===== src/rtl/uart_pkg.sv =====
// Shared definitions for the oversampled UART receive path: state encoding,
// parity codes, oversampling constants and the parity check helper.
package uart_pkg;

    typedef enum logic [2:0] {
        IDLE   = 3'd0,
        START  = 3'd1,
        DATA   = 3'd2,
        PARITY = 3'd3,
        STOP   = 3'd4,
        BREAK  = 3'd5
    } rx_state_t;

    localparam int unsigned PARITY_NONE = 0;
    localparam int unsigned PARITY_EVEN = 1;
    localparam int unsigned PARITY_ODD  = 2;

    localparam int unsigned OVERSAMPLE  = 16;
    localparam int unsigned MID_SAMPLE  = 7;
    localparam int unsigned LAST_SAMPLE = OVERSAMPLE - 1;

    localparam int unsigned OS_W  = $clog2(OVERSAMPLE);
    localparam int unsigned BIT_W = 3;

    // High when the data word plus received parity bit fail the selected rule.
    function automatic logic parity_error(input logic word_xor,
                                          input logic par_bit,
                                          input logic odd);
        return word_xor ^ par_bit ^ odd;
    endfunction

endpackage


===== src/rtl/uart_rx_sync.sv =====
// Receive-line conditioning: 2-FF synchroniser for rxd and a one-cycle tick
// on each rising edge of the 16x baud enable.
module uart_rx_sync (
    input  logic clk25,
    input  logic rst,
    input  logic clk16,
    input  logic rxd,
    output logic rxd_s,
    output logic tick_c
);

    logic rxd_meta;
    logic clk16_d;

    // Flops reset high so an idle line and a high clk16 give no event after reset.
    always_ff @(posedge clk25) begin
        if (rst) begin
            rxd_meta <= 1'b1;
            rxd_s    <= 1'b1;
            clk16_d  <= 1'b1;
        end else begin
            rxd_meta <= rxd;
            rxd_s    <= rxd_meta;
            clk16_d  <= clk16;
        end
    end

    assign tick_c = clk16 & ~clk16_d;

endmodule


===== src/rtl/uart_rx_os16.sv =====
// 16x oversampling UART receiver: start, DATA_BITS LSB-first, optional
// parity, one stop bit; byte strobe with parity and framing error flags.
module uart_rx_os16
    import uart_pkg::*;
#(
    parameter int unsigned DATA_BITS   = 8,
    parameter int unsigned PARITY_MODE = 0
) (
    input  logic                 clk25,
    input  logic                 rst,
    input  logic                 clk16,
    input  logic                 rxd,
    output logic [DATA_BITS-1:0] rx_data,
    output logic                 rx_valid,
    output logic                 parity_err,
    output logic                 frame_err,
    output logic                 rx_busy
);

    localparam logic [OS_W-1:0]  OS_MID     = OS_W'(MID_SAMPLE);
    localparam logic [OS_W-1:0]  OS_LAST    = OS_W'(LAST_SAMPLE);
    localparam logic [BIT_W-1:0] LAST_BIT   = BIT_W'(DATA_BITS - 1);
    localparam logic             HAS_PARITY = (PARITY_MODE != PARITY_NONE);
    localparam logic             ODD_RULE   = (PARITY_MODE == PARITY_ODD);

    logic rxd_s;
    logic tick;

    uart_rx_sync u_sync (
        .clk25  (clk25),
        .rst    (rst),
        .clk16  (clk16),
        .rxd    (rxd),
        .rxd_s  (rxd_s),
        .tick_c (tick)
    );

    rx_state_t            state, state_nxt;
    logic [OS_W-1:0]      os_cnt, os_nxt, os_inc;
    logic [BIT_W-1:0]     bit_cnt, bit_nxt;
    logic [DATA_BITS-1:0] shift, shift_nxt;
    logic                 perr, perr_nxt;
    logic [DATA_BITS-1:0] data_nxt;
    logic                 valid_nxt;
    logic                 perr_out_nxt;
    logic                 ferr_nxt;
    logic                 busy_nxt;

    // State, counters and registered outputs.
    always_ff @(posedge clk25) begin
        if (rst) begin
            state      <= IDLE;
            os_cnt     <= '0;
            bit_cnt    <= '0;
            shift      <= '0;
            perr       <= 1'b0;
            rx_data    <= '0;
            rx_valid   <= 1'b0;
            parity_err <= 1'b0;
            frame_err  <= 1'b0;
            rx_busy    <= 1'b0;
        end else begin
            state      <= state_nxt;
            os_cnt     <= os_nxt;
            bit_cnt    <= bit_nxt;
            shift      <= shift_nxt;
            perr       <= perr_nxt;
            rx_data    <= data_nxt;
            rx_valid   <= valid_nxt;
            parity_err <= perr_out_nxt;
            frame_err  <= ferr_nxt;
            rx_busy    <= busy_nxt;
        end
    end

    assign os_inc = os_cnt + OS_W'(1);

    // Frame sequencing; every transition is qualified by the oversample tick.
    always_comb begin
        state_nxt    = state;
        os_nxt       = os_cnt;
        bit_nxt      = bit_cnt;
        shift_nxt    = shift;
        perr_nxt     = perr;
        data_nxt     = rx_data;
        valid_nxt    = 1'b0;
        perr_out_nxt = 1'b0;
        ferr_nxt     = 1'b0;

        if (tick) begin
            unique case (state)
                IDLE: begin
                    if (!rxd_s) begin
                        state_nxt = START;
                        os_nxt    = '0;
                    end
                end
                START: begin
                    os_nxt = os_inc;
                    // Detection tick counts as sample 0, so the 7th tick after it is mid start bit.
                    if (os_inc == OS_MID) begin
                        if (!rxd_s) begin
                            state_nxt = DATA;
                            os_nxt    = '0;
                            bit_nxt   = '0;
                            perr_nxt  = 1'b0;
                        end else begin
                            state_nxt = IDLE;
                        end
                    end
                end
                DATA: begin
                    os_nxt = os_inc;
                    if (os_cnt == OS_LAST) begin
                        shift_nxt = {rxd_s, shift[DATA_BITS-1:1]};
                        if (bit_cnt == LAST_BIT) begin
                            state_nxt = HAS_PARITY ? PARITY : STOP;
                        end else begin
                            bit_nxt = bit_cnt + BIT_W'(1);
                        end
                    end
                end
                PARITY: begin
                    os_nxt = os_inc;
                    if (os_cnt == OS_LAST) begin
                        perr_nxt  = parity_error(^shift, rxd_s, ODD_RULE);
                        state_nxt = STOP;
                    end
                end
                STOP: begin
                    os_nxt = os_inc;
                    if (os_cnt == OS_LAST) begin
                        if (rxd_s) begin
                            data_nxt     = shift;
                            valid_nxt    = 1'b1;
                            perr_out_nxt = perr;
                            state_nxt    = IDLE;
                        end else begin
                            ferr_nxt  = 1'b1;
                            state_nxt = BREAK;
                        end
                    end
                end
                BREAK: begin
                    // A held-low line must return high before a new start is accepted.
                    if (rxd_s) begin
                        state_nxt = IDLE;
                    end
                end
                default: begin
                    state_nxt = IDLE;
                end
            endcase
        end

        busy_nxt = (state_nxt != IDLE);
    end

endmodule

===== config.mk =====
export PLATFORM = asap7
export DESIGN_NAME = uart_rx_os16
export DESIGN_NICKNAME = d
export VERILOG_FILES = /design/src/rtl/uart_pkg.sv /design/src/rtl/uart_rx_sync.sv /design/src/rtl/uart_rx_os16.sv
export SDC_FILE = /design/constraint.sdc
export NUM_CORES = 1
export LEC_CHECK = 0
export ABC_AREA = 1
export BUFFER_PORTS_ARGS = -buffer_cell BUFx2_ASAP7_75t_R
export CORE_MARGIN = 1
export CORE_UTILIZATION = 50
export CORNER = BC
export DETAILED_ROUTE_END_ITERATION = 16
export GPL_TIMING_DRIVEN = 0
export PLACE_DENSITY = 0.7
export SLEW_MARGIN = 25
export SYNTH_ARGS = -nofsm -noshare
export SYNTH_HDL_FRONTEND = slang
export SYNTH_HIERARCHICAL = 1
export SYNTH_MINIMUM_KEEP_SIZE = 0
export SYNTH_SLANG_ARGS = --single-unit

===== constraint.sdc =====
# times in ps, capacitances in fF
create_clock -name clk25 -period 220 [get_ports clk25]
set_input_delay 22 -clock clk25 [delete_from_list [all_inputs] [get_ports clk25]]
set_output_delay 22 -clock clk25 [all_outputs]
set_load 5 [all_outputs]

# Word-level counts from Yosys, hierarchy flattened
# Cells that the tools add are included.
[word_totals]
in_bits = 4
regBits = 34
word_cells = 74
out_inout_bits = 12
[classes]
n_mux = 26
add_sub_neg = 2
bitwise = 6
eq_ne = 14
n_reduce_logical = 13
[ops]
columns = ["cell", "n"]
rows = [
  ["$mux W3", 13],
  ["$pmux W3 S6", 1],
  ["$mux W4", 3],
  ["$ne A2 B2 Y1 const B", 6],
  ["$pmux W4 S3", 1],
  ["$eq A3 B3 Y1 const B", 3],
  ["$reduce_and A4 Y1", 2],
  ["$reduce_xor A8 Y1", 1],
  ["$eq A3 B2 Y1 const B", 2],
  ["$pmux W3 S2", 1],
  ["$reduce_and A3 Y1", 2],
  ["$reduce_and A6 Y1", 1],
  ["$reduce_bool A3 Y1", 2],
  ["$mux W1", 5],
  ["$add A4 B1 Y4 const B", 1],
  ["$eq A4 B3 Y1 const B", 1],
  ["$eq A4 B4 Y1 const B", 1],
  ["$not A1 Y1", 4],
  ["$reduce_bool A2 Y1", 2],
  ["$reduce_or A4 Y1", 1],
  ["$add A3 B1 Y3 const B", 1],
  ["$eq A3 B1 Y1 const B", 1],
  ["$logic_not A3 Y1", 1],
  ["$reduce_or A3 Y1", 1],
  ["other kinds (4)", 4],
]

# Longest topological paths before layout
# Gate-level depths: netlist of the first run.
[logic_depth]
word_depth = 6
ltp_mapped = 10
ltp_nobuf = 8

# Cells and area by module
# The synthesis of the first run kept the hierarchy.
[modules_own_cells]
columns = ["mod", "area_per_inst_um2", "cells_per_inst", "instances"]
rows = [
  ["uart_rx_os16", 26.536, 208, 1],
  ["uart_rx_sync", 1.691, 11, 1],
]

# Least setup slack after synthesis of the first run
# OpenSTA, ideal clock, no wires.
[synth_path]
kind = "flip-flop to flip-flop"
from = "reg state[0]"
to = "reg rx_data[7]"
t_required_ps = 204.9
t_arrival_ps = 173.5
slack_ps = 31.4
period_less_slack_ps = 188.6
path_stages_with_launch = 10
path_buffers = 2
path_cell_list = "DFFHQNx1 -> NAND2x2 -> INVx2 -> NAND2x1 -> NOR2x1 -> AND3x1 -> BUFx6f -> BUFx12f -> AOI21x1 -> OA21x2"
[synth_between]
elab_chain_cells = 2
[synth_rtl]
columns = ["item", "line_no", "rtl"]
rows = [
  ["start, declared", "uart_rx_os16.sv:38", "rx_state_t state, state_nxt;"],
  ["start signal, assigned", "uart_rx_os16.sv:63", "state <= state_nxt;"],
  ["$eq A3 B3 Y1", "uart_rx_os16.sv:91", "unique case (state)"],
  ["$reduce_and A4 Y1 (no line)", "--", ""],
  ["end signal, assigned", "uart_rx_os16.sv:68", "rx_data <= data_nxt;"],
  ["end, declared", "uart_rx_os16.sv:13", "output logic [DATA_BITS-1:0] rx_data,"],
]
# No other way between the ends.
# A chain may end at the register's enable or synchronous reset.

# Worst setup path after layout of the first run
# Ends and elaborated chain as after synthesis.

==> results.txt, run 1 <==
status - finished clean
setup bufs post-CTS - 0
worst slew pin tran - 63.3 ps
First-pass DRT Iterations - 3
Worst path max stage delay - 62 ps
final WL - 409 um
Worst path top cell family by delay - flip-flops
Yosys reg bits - 34
M4 wire len - 22 um
Max FO, Critical Path - 10
final instance area - 32.0 um^2
GRT Resource Usage Total - 6.31%
io pins - 16
Max Buffers Root-to-Sink - 2
FILL cells - 320
CTS tree - built
Tot Pwr - 0.453 mW
CTS Buf Count - 5
Min-Delay Path Class - input port to flip-flop
root buffer cell - BUFx2
pins over their slew limit - 0
M3 routed WL - 188 um
slowest cell on the critical path - DFFHQNx1
die height - 9.51 um
Mean Syn Cell Area - 0.129 um^2
cells after synthesis - 219
Initial DRC Count - 19
number of max-cap violations - 0
Final nets - 250
peak supply drop - 3.10 mV
Vias/cell - 5.85
Final Hold Viols - 0
Die ar. - 90.5 um^2
CP cell instances - NAND2x2 > INVx2 > NAND2x1 > NOR2x1 > AND3x1 > BUFx6f > BUFx12f > AOI21x1 > OA21x2
Comb pwr share - 12.8%
sequential element share of the synthesized area - 35.1%
fin crit share - 90.6%
P_int - 0.334 mW
placed cell area - 30.9 um^2
Detail Placement HPWL - 320 um
Sequential Power Share - 52.6%
number of port buffers - 15
Arr. time, crit path - 231 ps
mapped cell area - 28.2 um^2
share of layout cells above drive strength 1 - 33.2%
fmax - 5010 MHz
initial core utilization - 52.0%
Clock Sinks - 34
global route overflow - 0
Antenna Nets Post-Route - 0
RSZ-0062 raised after global routing - false
Synth cell types - 30
post-route minimum period - 199 ps
RD Place Congestion - 0.531
Net Switching - 0.118 mW
drt drc - 0
Setup-failing EPs final - 0
routed length per instance - 1.36 um
setup tns final - 0 ps
largest net degree at the start of global routing - 11
Routed M2 length - 186 um
via count - 1,760
Net Sw Frac - 26.1%
Die X-Extent - 9.51 um
Rel. slew slack - 80.2%
core area - 54.3 um^2
post-cts sizing count - 0
clock transition at the registers of the reported paths - 23 ps
WS Path Type - flip-flop to flip-flop
Leakage - 20.0 nW
Pwr Density - 14,100 nW/um^2
synth warn - 33
first-pass GRT wire length - 731 um
Req. time, crit path - 251 ps
vias in the first global route - 1,690
Area Growth Syn to Fin - 13.5%
WP buf/inv - 3
H-tree levels - 2
CP Launch Type - flip-flop
clock group share of total power - 34.6%
worst skew pair latency - 38 ps
skew final - 3.06 ps
Mapped Nets - 223
# rows - 27
Critical Path End Type - flip-flop
antenna cell count - 0
most frequent cells in the layout - DFFHQNx1 (34), AOI21x1 (32), INVx1 (29), BUFx2 (29), AO21x1 (17)
commonest non-fill, non-tap cell in the layout - DFFHQNx1
==> cell families (layout without fill, tap and decap cells) <==
| family | Yosys count | after routing | share of synthesized area (%) |
|---|---|---|---|
| compound gates | 71 | 71 | 27.1 |
| simple gates | 60 | 60 | 23.2 |
| buf+inv | 47 | 75 | 10.6 |
| flops | 34 | 34 | 35.1 |
| xor+xnor | 7 | 7 | 3.98 |
==> layout make-up <==
class | count | area, um^2 | area share, %
clock buffers | 8 | 0.787 | 2.46
inverters | 39 | 1.95 | 6.10
repair buffers | 20 | 1.46 | 4.55
plain buffers | 8 | 1.04 | 3.23
flip-flops and latches | 34 | 9.91 | 30.9
multi-input cells | 138 | 15.3 | 47.8
well taps | 54 | 1.57 | 4.91
==> power by group through the flow <==
stage	clock network (mW)	logic, mW	registers [mW]
floorplan	0	0.0497	0.247
global placement	0	0.0559	0.248
detailed placement	0	0.0561	0.248
CTS	0.160	0.0581	0.238
global route	0.167	0.0607	0.238
finish	0.157	0.0579	0.238
==> synth_stat cells (all sizes together) <==
cell type  instances  share of area, %
INV               39               6.9
DFFHQN            34                35
AOI21             32                13
NAND2             21               7.7
AO21              17               5.3
NOR2              17               6.1
OA21              11               4.0
OAI21              9               3.7
BUF                8               3.7
AND3               7               2.6
NAND3              7               4.0
XOR2               6               3.4
AND2               5               1.8
AND4               1              0.36
AOI22              1              0.52
OA211              1              0.41
OR2                1              0.31
OR4                1              0.36
XNOR2              1              0.57
==> metrics by stage <==
step | worst slack, ps | instances | util, % | hold WS [ps]
2_1_floorplan | 31.4 | 219 | - | 21.5
3_3_place_gp | 19.6 | 288 | 56.9 | 33.6
3_5_place_dp | 19.2 | 288 | 56.9 | 34.0
4_1_cts | 21.3 | 301 | 59.0 | 7.64
5_1_grt | 14.9 | 301 | 59.0 | 6.42
6_report | 20.6 | 301 | 59.0 | 8.23
==> worst reg2reg max path, stage by stage (launching register included) <==
cell and delay (ps):
DFFHQNx1 62, NAND2x2 24, INVx2 9, NAND2x1 12, NOR2x1 12, AND3x1 15
BUFx6f 17, BUFx12f 17, AOI21x1 9, OA21x2 16
==> metal layers <==
layer  GRT usage (%)  vias to the layer above  part of all wire [%]
M1                 -                      754                     -
M2              15.1                      950                    45
M3              11.3                       42                    46
M4              2.25                       14                   5.4
M5              2.26                        0                   2.9
M6                 0                        0                     0
M7                 0                        -                     0
==> final timing paths <==
check	end	depth (start not counted)	start	slack (ps)
max	rx_data[7]$_SDFFE_PP0P_	9	state[0]$_SDFF_PP0_	21
min	u_sync/rxd_s$_SDFF_PP1_	4	rst	8
max reg2reg	rx_data[7]$_SDFFE_PP0P_	9	state[0]$_SDFF_PP0_	21
min reg2reg	u_sync/rxd_s$_SDFF_PP1_	1	u_sync/rxd_meta$_SDFF_PP1_	34
==> flip-flops by register name, summed over array words and instances (netlist names), 3 cells and up <==
register / cells
rx_data: 8
shift: 8
os_cnt: 4
bit_cnt: 3
state: 3
==> timing repair <==
| action | CTS | global route |
|---|---|---|
| setup endpoints to repair | 0 | 0 |
| endpoints found under the hold margin | 3 | 0 |
| hold buffers | 5 | 0 |
(Power assumes the default switching activity.)
==> run 2: changes to the inputs <==
ABC_AREA = not set   (was 1)
==> run 2 against run 1 <==
Effect of this change:
- via count grew 3.2%
- clock skew rose by 0.72 ps
- maximum frequency shrank 5.6%
- core utilization increased by 0.25 points
- register-to-register slack got worse by 12 ps
- count of clock-buffer cells in the layout is 3 lower
- synthesized cell count is 5.9% lower
- largest cell class unchanged
==> results.txt, run 2 <==
count leader, synth - DFFHQNx1
Min-Delay Path Class - input port to flip-flop
skew final - 3.78 ps
min-delay src - rst
commonest cells in the netlist - DFFHQNx1 (34), INVx1 (32), NAND2x1 (18)
Die X-Extent - 9.30 um
Storage cell area - 9.91 um^2
final instance area - 30.1 um^2
CP Launch Type - flip-flop
Top Registers - rx_data (8), shift (8), os_cnt (4)
WS Path Type - flip-flop to flip-flop
Initial DRC Count - 58
first-pass GRT wire length - 746 um
synth warn - 33
top cell type's share of synthesized area - 37.2%
die height - 9.30 um
Arr. time, crit path - 250 ps
routed length per instance - 1.53 um
RSZ-0062 raised after global routing - false
antenna cell count - 0
clock transition at the registers of the reported paths - 27 ps
reg2reg end - rx_data[5]$_SDFFE_PP0P_
Routed M2 length - 176 um
Die ar. - 86.5 um^2
share of layout cells above drive strength 1 - 43.5%
dominant cell type by area after synthesis - DFFHQNx1
Rel. slew slack - 74.2%
io pins - 16
global route overflow - 0
# rows - 26
initial core utilization - 52.5%
Yosys reg bits - 34
Req. time, crit path - 258 ps
Pwr Density - 13,500 nW/um^2
worst r2r path cells - 7
worst slew pin tran - 82.6 ps
Critical Path End Type - flip-flop
worst skew pair latency - 39 ps
number of max-cap violations - 0
Final nets - 235
Main synth FF type - DFFHQNx1
M4 wire len - 38 um
worst reg2reg startpoint - os_cnt[3]$_SDFFE_PP0P_
root buffer cell - BUFx2
ys async rst share - 0%
core area - 50.8 um^2
Antenna Nets Post-Route - 0
via count - 1,817
final WL - 434 um
setup bufs post-CTS - 0
hold slack - 6.66 ps
CP cell instances - OR4x1 > BUFx6f > OR4x2 > NOR2x2 > BUFx6f > NAND2x1 > OA211x2
Max Buffers Root-to-Sink - 2
Area Growth Syn to Fin - 12.9%
placed cell area - 29.3 um^2
CTS tree - built
M3 routed WL - 205 um
Setup-failing EPs final - 0
most frequent CP cell - BUFx6f
R2R Setup Slk - 9 ps
slowest cell on the critical path - DFFHQNx1
Final Hold Viols - 0
commonest non-fill, non-tap cell in the layout - DFFHQNx1
drt drc - 0
Vias/cell - 6.40
setup tns final - 0 ps
fin crit share - 96.0%
Leakage - 21.1 nW
status - finished clean
FILL cells - 254
pins over their slew limit - 0
vias in the first global route - 1,680
Synth cell types - 36
Mean Syn Cell Area - 0.129 um^2
cells after synthesis - 206
area of the multi-input gates - 14.0 um^2
largest net degree at the start of global routing - 13
mapped cell area - 26.7 um^2
CTS Buf Count - 5
Hold Path Depth - 4
Mapped Nets - 210
Worst path max stage delay - 54 ps
number of port buffers - 15
fmax - 4730 MHz
post-route minimum period - 211 ps
sequential element share of the synthesized area - 37.2%
H-tree levels - 2
Hold Path End - u_sync/rxd_s$_SDFF_PP1_
Detail Placement HPWL - 331 um
most frequent cells in the layout - DFFHQNx1 (34), INVx1 (32), BUFx2 (28), NAND2x1 (18), OA211x2 (17)
top cells by area, synth - DFFHQNx1 (37%), OA211x2 (7.4%), NAND2x1 (5.9%)
Max FO, Critical Path - 10
Clock Sinks - 34
GRT Resource Usage Total - 6.58%
RD Place Congestion - 0.542
peak supply drop - 3.29 mV
First-pass DRT Iterations - 3
==> run 2: layout make-up <==
type	count	share of cell area [%]
Timing Repair Buffer	18	4.36
Inverter	34	5.04
Clock buffer	5	1.21
Sequential cell	34	32.9
Buffer	11	4.02
Multi-Input combinational cell	127	46.6
Clock inverter	3	0.824
Tap cell	52	5.04
==> run 2: worst max-delay path: cells and delay by family, from the launching register on <==
kind                   cells  cell delay [ps]
flip-flops                 1               54
AO/OA/AOI/OAI              1               25
buffers and inverters      2               35
AND/OR/NAND/NOR            4               93
==> run 2: logic make-up after synthesis <==
group                  count (synthesis)  share of synthesized area (%)
buffers and inverters                 45                           10.2
XOR/XNOR                               7                           4.21
AO/OA/AOI/OAI                         46                           21.1
AND/OR/NAND/NOR                       74                           27.2
flip-flops                            34                           37.2
==> run 2: metrics by stage <==
step | util [%] | total power [mW] | cells | setup slack [ps]
global placement | 57.6 | 0.286 | 273 | 6.56
CTS | 59.2 | 0.410 | 284 | 8.66
finish | 59.2 | 0.407 | 284 | 8.72
detailed placement | 57.6 | 0.287 | 273 | 6.34
floorplan | - | 0.280 | 206 | 13.6
global route | 59.2 | 0.419 | 284 | 2.42
==> run 2: repair_timing <==
action                    in CTS  in global routing
hold buffers                   3                  0
gates resized for setup        0                  0
hold endpoints to repair       3                  0
==> run 2: how the worst max path moves through the flow <==
stage | from | to | depth (start not counted)
2_1_floorplan | os_cnt[2]$_SDFFE_PP0P_ | rx_data[4]$_SDFFE_PP0P_ | 8
3_3_place_gp | os_cnt[2]$_SDFFE_PP0P_ | rx_data[4]$_SDFFE_PP0P_ | 8
3_5_place_dp | os_cnt[3]$_SDFFE_PP0P_ | rx_data[5]$_SDFFE_PP0P_ | 7
4_1_cts | os_cnt[3]$_SDFFE_PP0P_ | rx_data[5]$_SDFFE_PP0P_ | 7
5_1_grt | os_cnt[3]$_SDFFE_PP0P_ | rx_data[5]$_SDFFE_PP0P_ | 7
6_report | os_cnt[3]$_SDFFE_PP0P_ | rx_data[5]$_SDFFE_PP0P_ | 7
==> run 2: per-layer routing <==
layer / GRT usage [%] / share of wire (%) / up-vias
M1: - / - / 748
M2: 15.5 / 41 / 955
M3: 12.1 / 47 / 97
M4: 2.34 / 8.8 / 17
M5: 2.20 / 3.0 / 0
M6: 0 / 0 / 0
M7: 0 / 0 / -
==> run 2: power by group <==
part / internal (mW) / total [mW] / switching [mW]
sequential: 0.235 / 0.237 / 0.00208
clock: 0.0398 / 0.129 / 0.0888
combinational: 0.0174 / 0.0415 / 0.0241
==> run 3: changes to the inputs <==
CORE_UTILIZATION = 24   (was 50)
PLACE_DENSITY = not set   (was 0.7)
==> run 3 against run 2 <==
Effect of this change:
- power increased by 12%
- sequential share of layout area decreased by 1.1 points
- first-iteration DRC count decreased by 57%
- count of clock-buffer cells in the layout increased by 2
- clock skew decreased by 0.78 ps
- routed wire length decreased by 1.8%
- worst setup slack got worse by 1.9 ps
- non-clock buffer count unchanged
- die area increased by 82%
- sequential cell count unchanged
- global-route usage decreased by 3.1 points
- critical path depth increased by 1
- critical path type unchanged
- largest cell class unchanged
- largest power group unchanged
==> results.txt, run 3 (synthesis results as in run 2) <==
Req. time, crit path - 258 ps
global route overflow - 0
Worst path max stage delay - 40 ps
skew final - 3.00 ps
setup bufs post-CTS - 0
post-cts sizing count - 0
vias in the first global route - 1,602
io pins - 16
pins over their slew limit - 0
Rel. slew slack - 73.6%
share of layout cells above drive strength 1 - 43.5%
Detail Placement HPWL - 314 um
number of port buffers - 15
commonest non-fill, non-tap cell in the layout - DFFHQNx1
Max Buffers Root-to-Sink - 2
WS Path Type - flip-flop to flip-flop
CTS tree - built
Antenna Nets Post-Route - 0
slowest cell on the critical path - DFFHQNx1
first-pass GRT wire length - 711 um
post-route minimum period - 213 ps
antenna cell count - 0
First-pass DRT Iterations - 4
status - finished clean
clock transition at the registers of the reported paths - 24 ps
initial core utilization - 24.8%
die height - 12.5 um
setup tns final - 0 ps
Vias/cell - 5.71
worst slew pin tran - 84.4 ps
Top Registers - rx_data (8), shift (8), os_cnt (4)
Storage cell area - 9.91 um^2
Die ar. - 157 um^2
final WL - 426 um
FILL cells - 488
drt drc - 0
via count - 1,758
hold slack - 8.20 ps
Pwr Density - 14,700 nW/um^2
RD Place Congestion - 0.563
Max FO, Critical Path - 10
H-tree levels - 2
Min-Delay Path Class - input port to flip-flop
peak supply drop - 2.78 mV
R2R Setup Slk - 7 ps
Final Hold Viols - 0
Setup-failing EPs final - 0
Final nets - 235
CP Launch Type - flip-flop
RSZ-0062 raised after global routing - false
GRT Resource Usage Total - 3.47%
CP cell instances - BUFx6f > OR4x1 > BUFx6f > OR4x2 > NOR2x2 > BUFx6f > NAND2x1 > OA211x2
worst reg2reg startpoint - os_cnt[2]$_SDFFE_PP0P_
min-delay src - rst
Hold Path End - u_sync/rxd_s$_SDFF_PP1_
worst skew pair latency - 38 ps
Clock Sinks - 34
fin crit share - 96.9%
worst r2r path cells - 8
routed length per instance - 1.38 um
largest net degree at the start of global routing - 12
CTS Buf Count - 5
number of max-cap violations - 0
Hold Path Depth - 4
Critical Path End Type - flip-flop
area of the multi-input gates - 14.0 um^2
# rows - 38
core area - 107 um^2
most frequent cells in the layout - DFFHQNx1 (34), INVx1 (32), BUFx2 (28), NAND2x1 (18), OA211x2 (17)
Area Growth Syn to Fin - 16.6%
Die X-Extent - 12.5 um
Arr. time, crit path - 251 ps
cts hold-fix bufs - 3
reg2reg end - rx_data[4]$_SDFFE_PP0P_
fmax - 4690 MHz
Leakage - 21.5 nW
root buffer cell - BUFx2
most frequent CP cell - BUFx6f
Initial DRC Count - 25
==> run 3: layout make-up <==
type	count	share of cell area [%]
multi-input combinational	127	45.1
sequential	34	31.9
tap	76	7.13
inverter	34	4.88
timing repair buffer	18	4.22
buffer	11	3.89
clock buffer	7	2.67
clock inverter	1	0.235
==> run 3: metal layers <==
metal / share of wire, % / routed length [um] / track usage, %
M3: 44 / 187 / 6.04
M2: 46 / 195 / 8.57
M4: 6.8 / 29 / 1.04
M6: 0 / 0 / 0
M5: 3.1 / 13 / 1.45
M7: 0 / 0 / 0
==> run 3: critical path, delay by kind of cell, from the launching register on <==
family / cells / cell delay [ps]
simple gates: 4 / 90
buf+inv: 3 / 52
flops: 1 / 40
compound gates: 1 / 26
==> run 3: worst max-delay path by stage <==
stage / startpoint / endpoint
after floorplan: os_cnt[2]$_SDFFE_PP0P_ / rx_data[4]$_SDFFE_PP0P_
after global placement: os_cnt[2]$_SDFFE_PP0P_ / rx_data[5]$_SDFFE_PP0P_
after detailed placement: os_cnt[2]$_SDFFE_PP0P_ / rx_data[4]$_SDFFE_PP0P_
after CTS: os_cnt[2]$_SDFFE_PP0P_ / rx_data[4]$_SDFFE_PP0P_
after global routing: os_cnt[2]$_SDFFE_PP0P_ / rx_data[5]$_SDFFE_PP0P_
final: os_cnt[2]$_SDFFE_PP0P_ / rx_data[4]$_SDFFE_PP0P_
==> run 3: power by group <==
group	internal (mW)	total [mW]	switching, mW	leakage (nW)
sequential	0.235	0.237	0.00198	5.51
combinational	0.0174	0.0413	0.0239	15.2
clock	0.0943	0.178	0.0842	0.723
==> run 3: per-stage QoR <==
step | setup WS, ps | instances | total power [mW] | utilization [%] | instance area [um^2]
6_report | 6.85 | 308 | 0.457 | 28.9 | 31.1
5_1_grt | 0.680 | 308 | 0.468 | 28.9 | 31.1
4_1_cts | 8.19 | 308 | 0.461 | 28.9 | 31.1
3_5_place_dp | 4.20 | 297 | 0.287 | 27.9 | 30.0
3_3_place_gp | 4.78 | 297 | 0.287 | 27.9 | 30.0
2_1_floorplan | 13.6 | 206 | 0.280 | - | 26.7
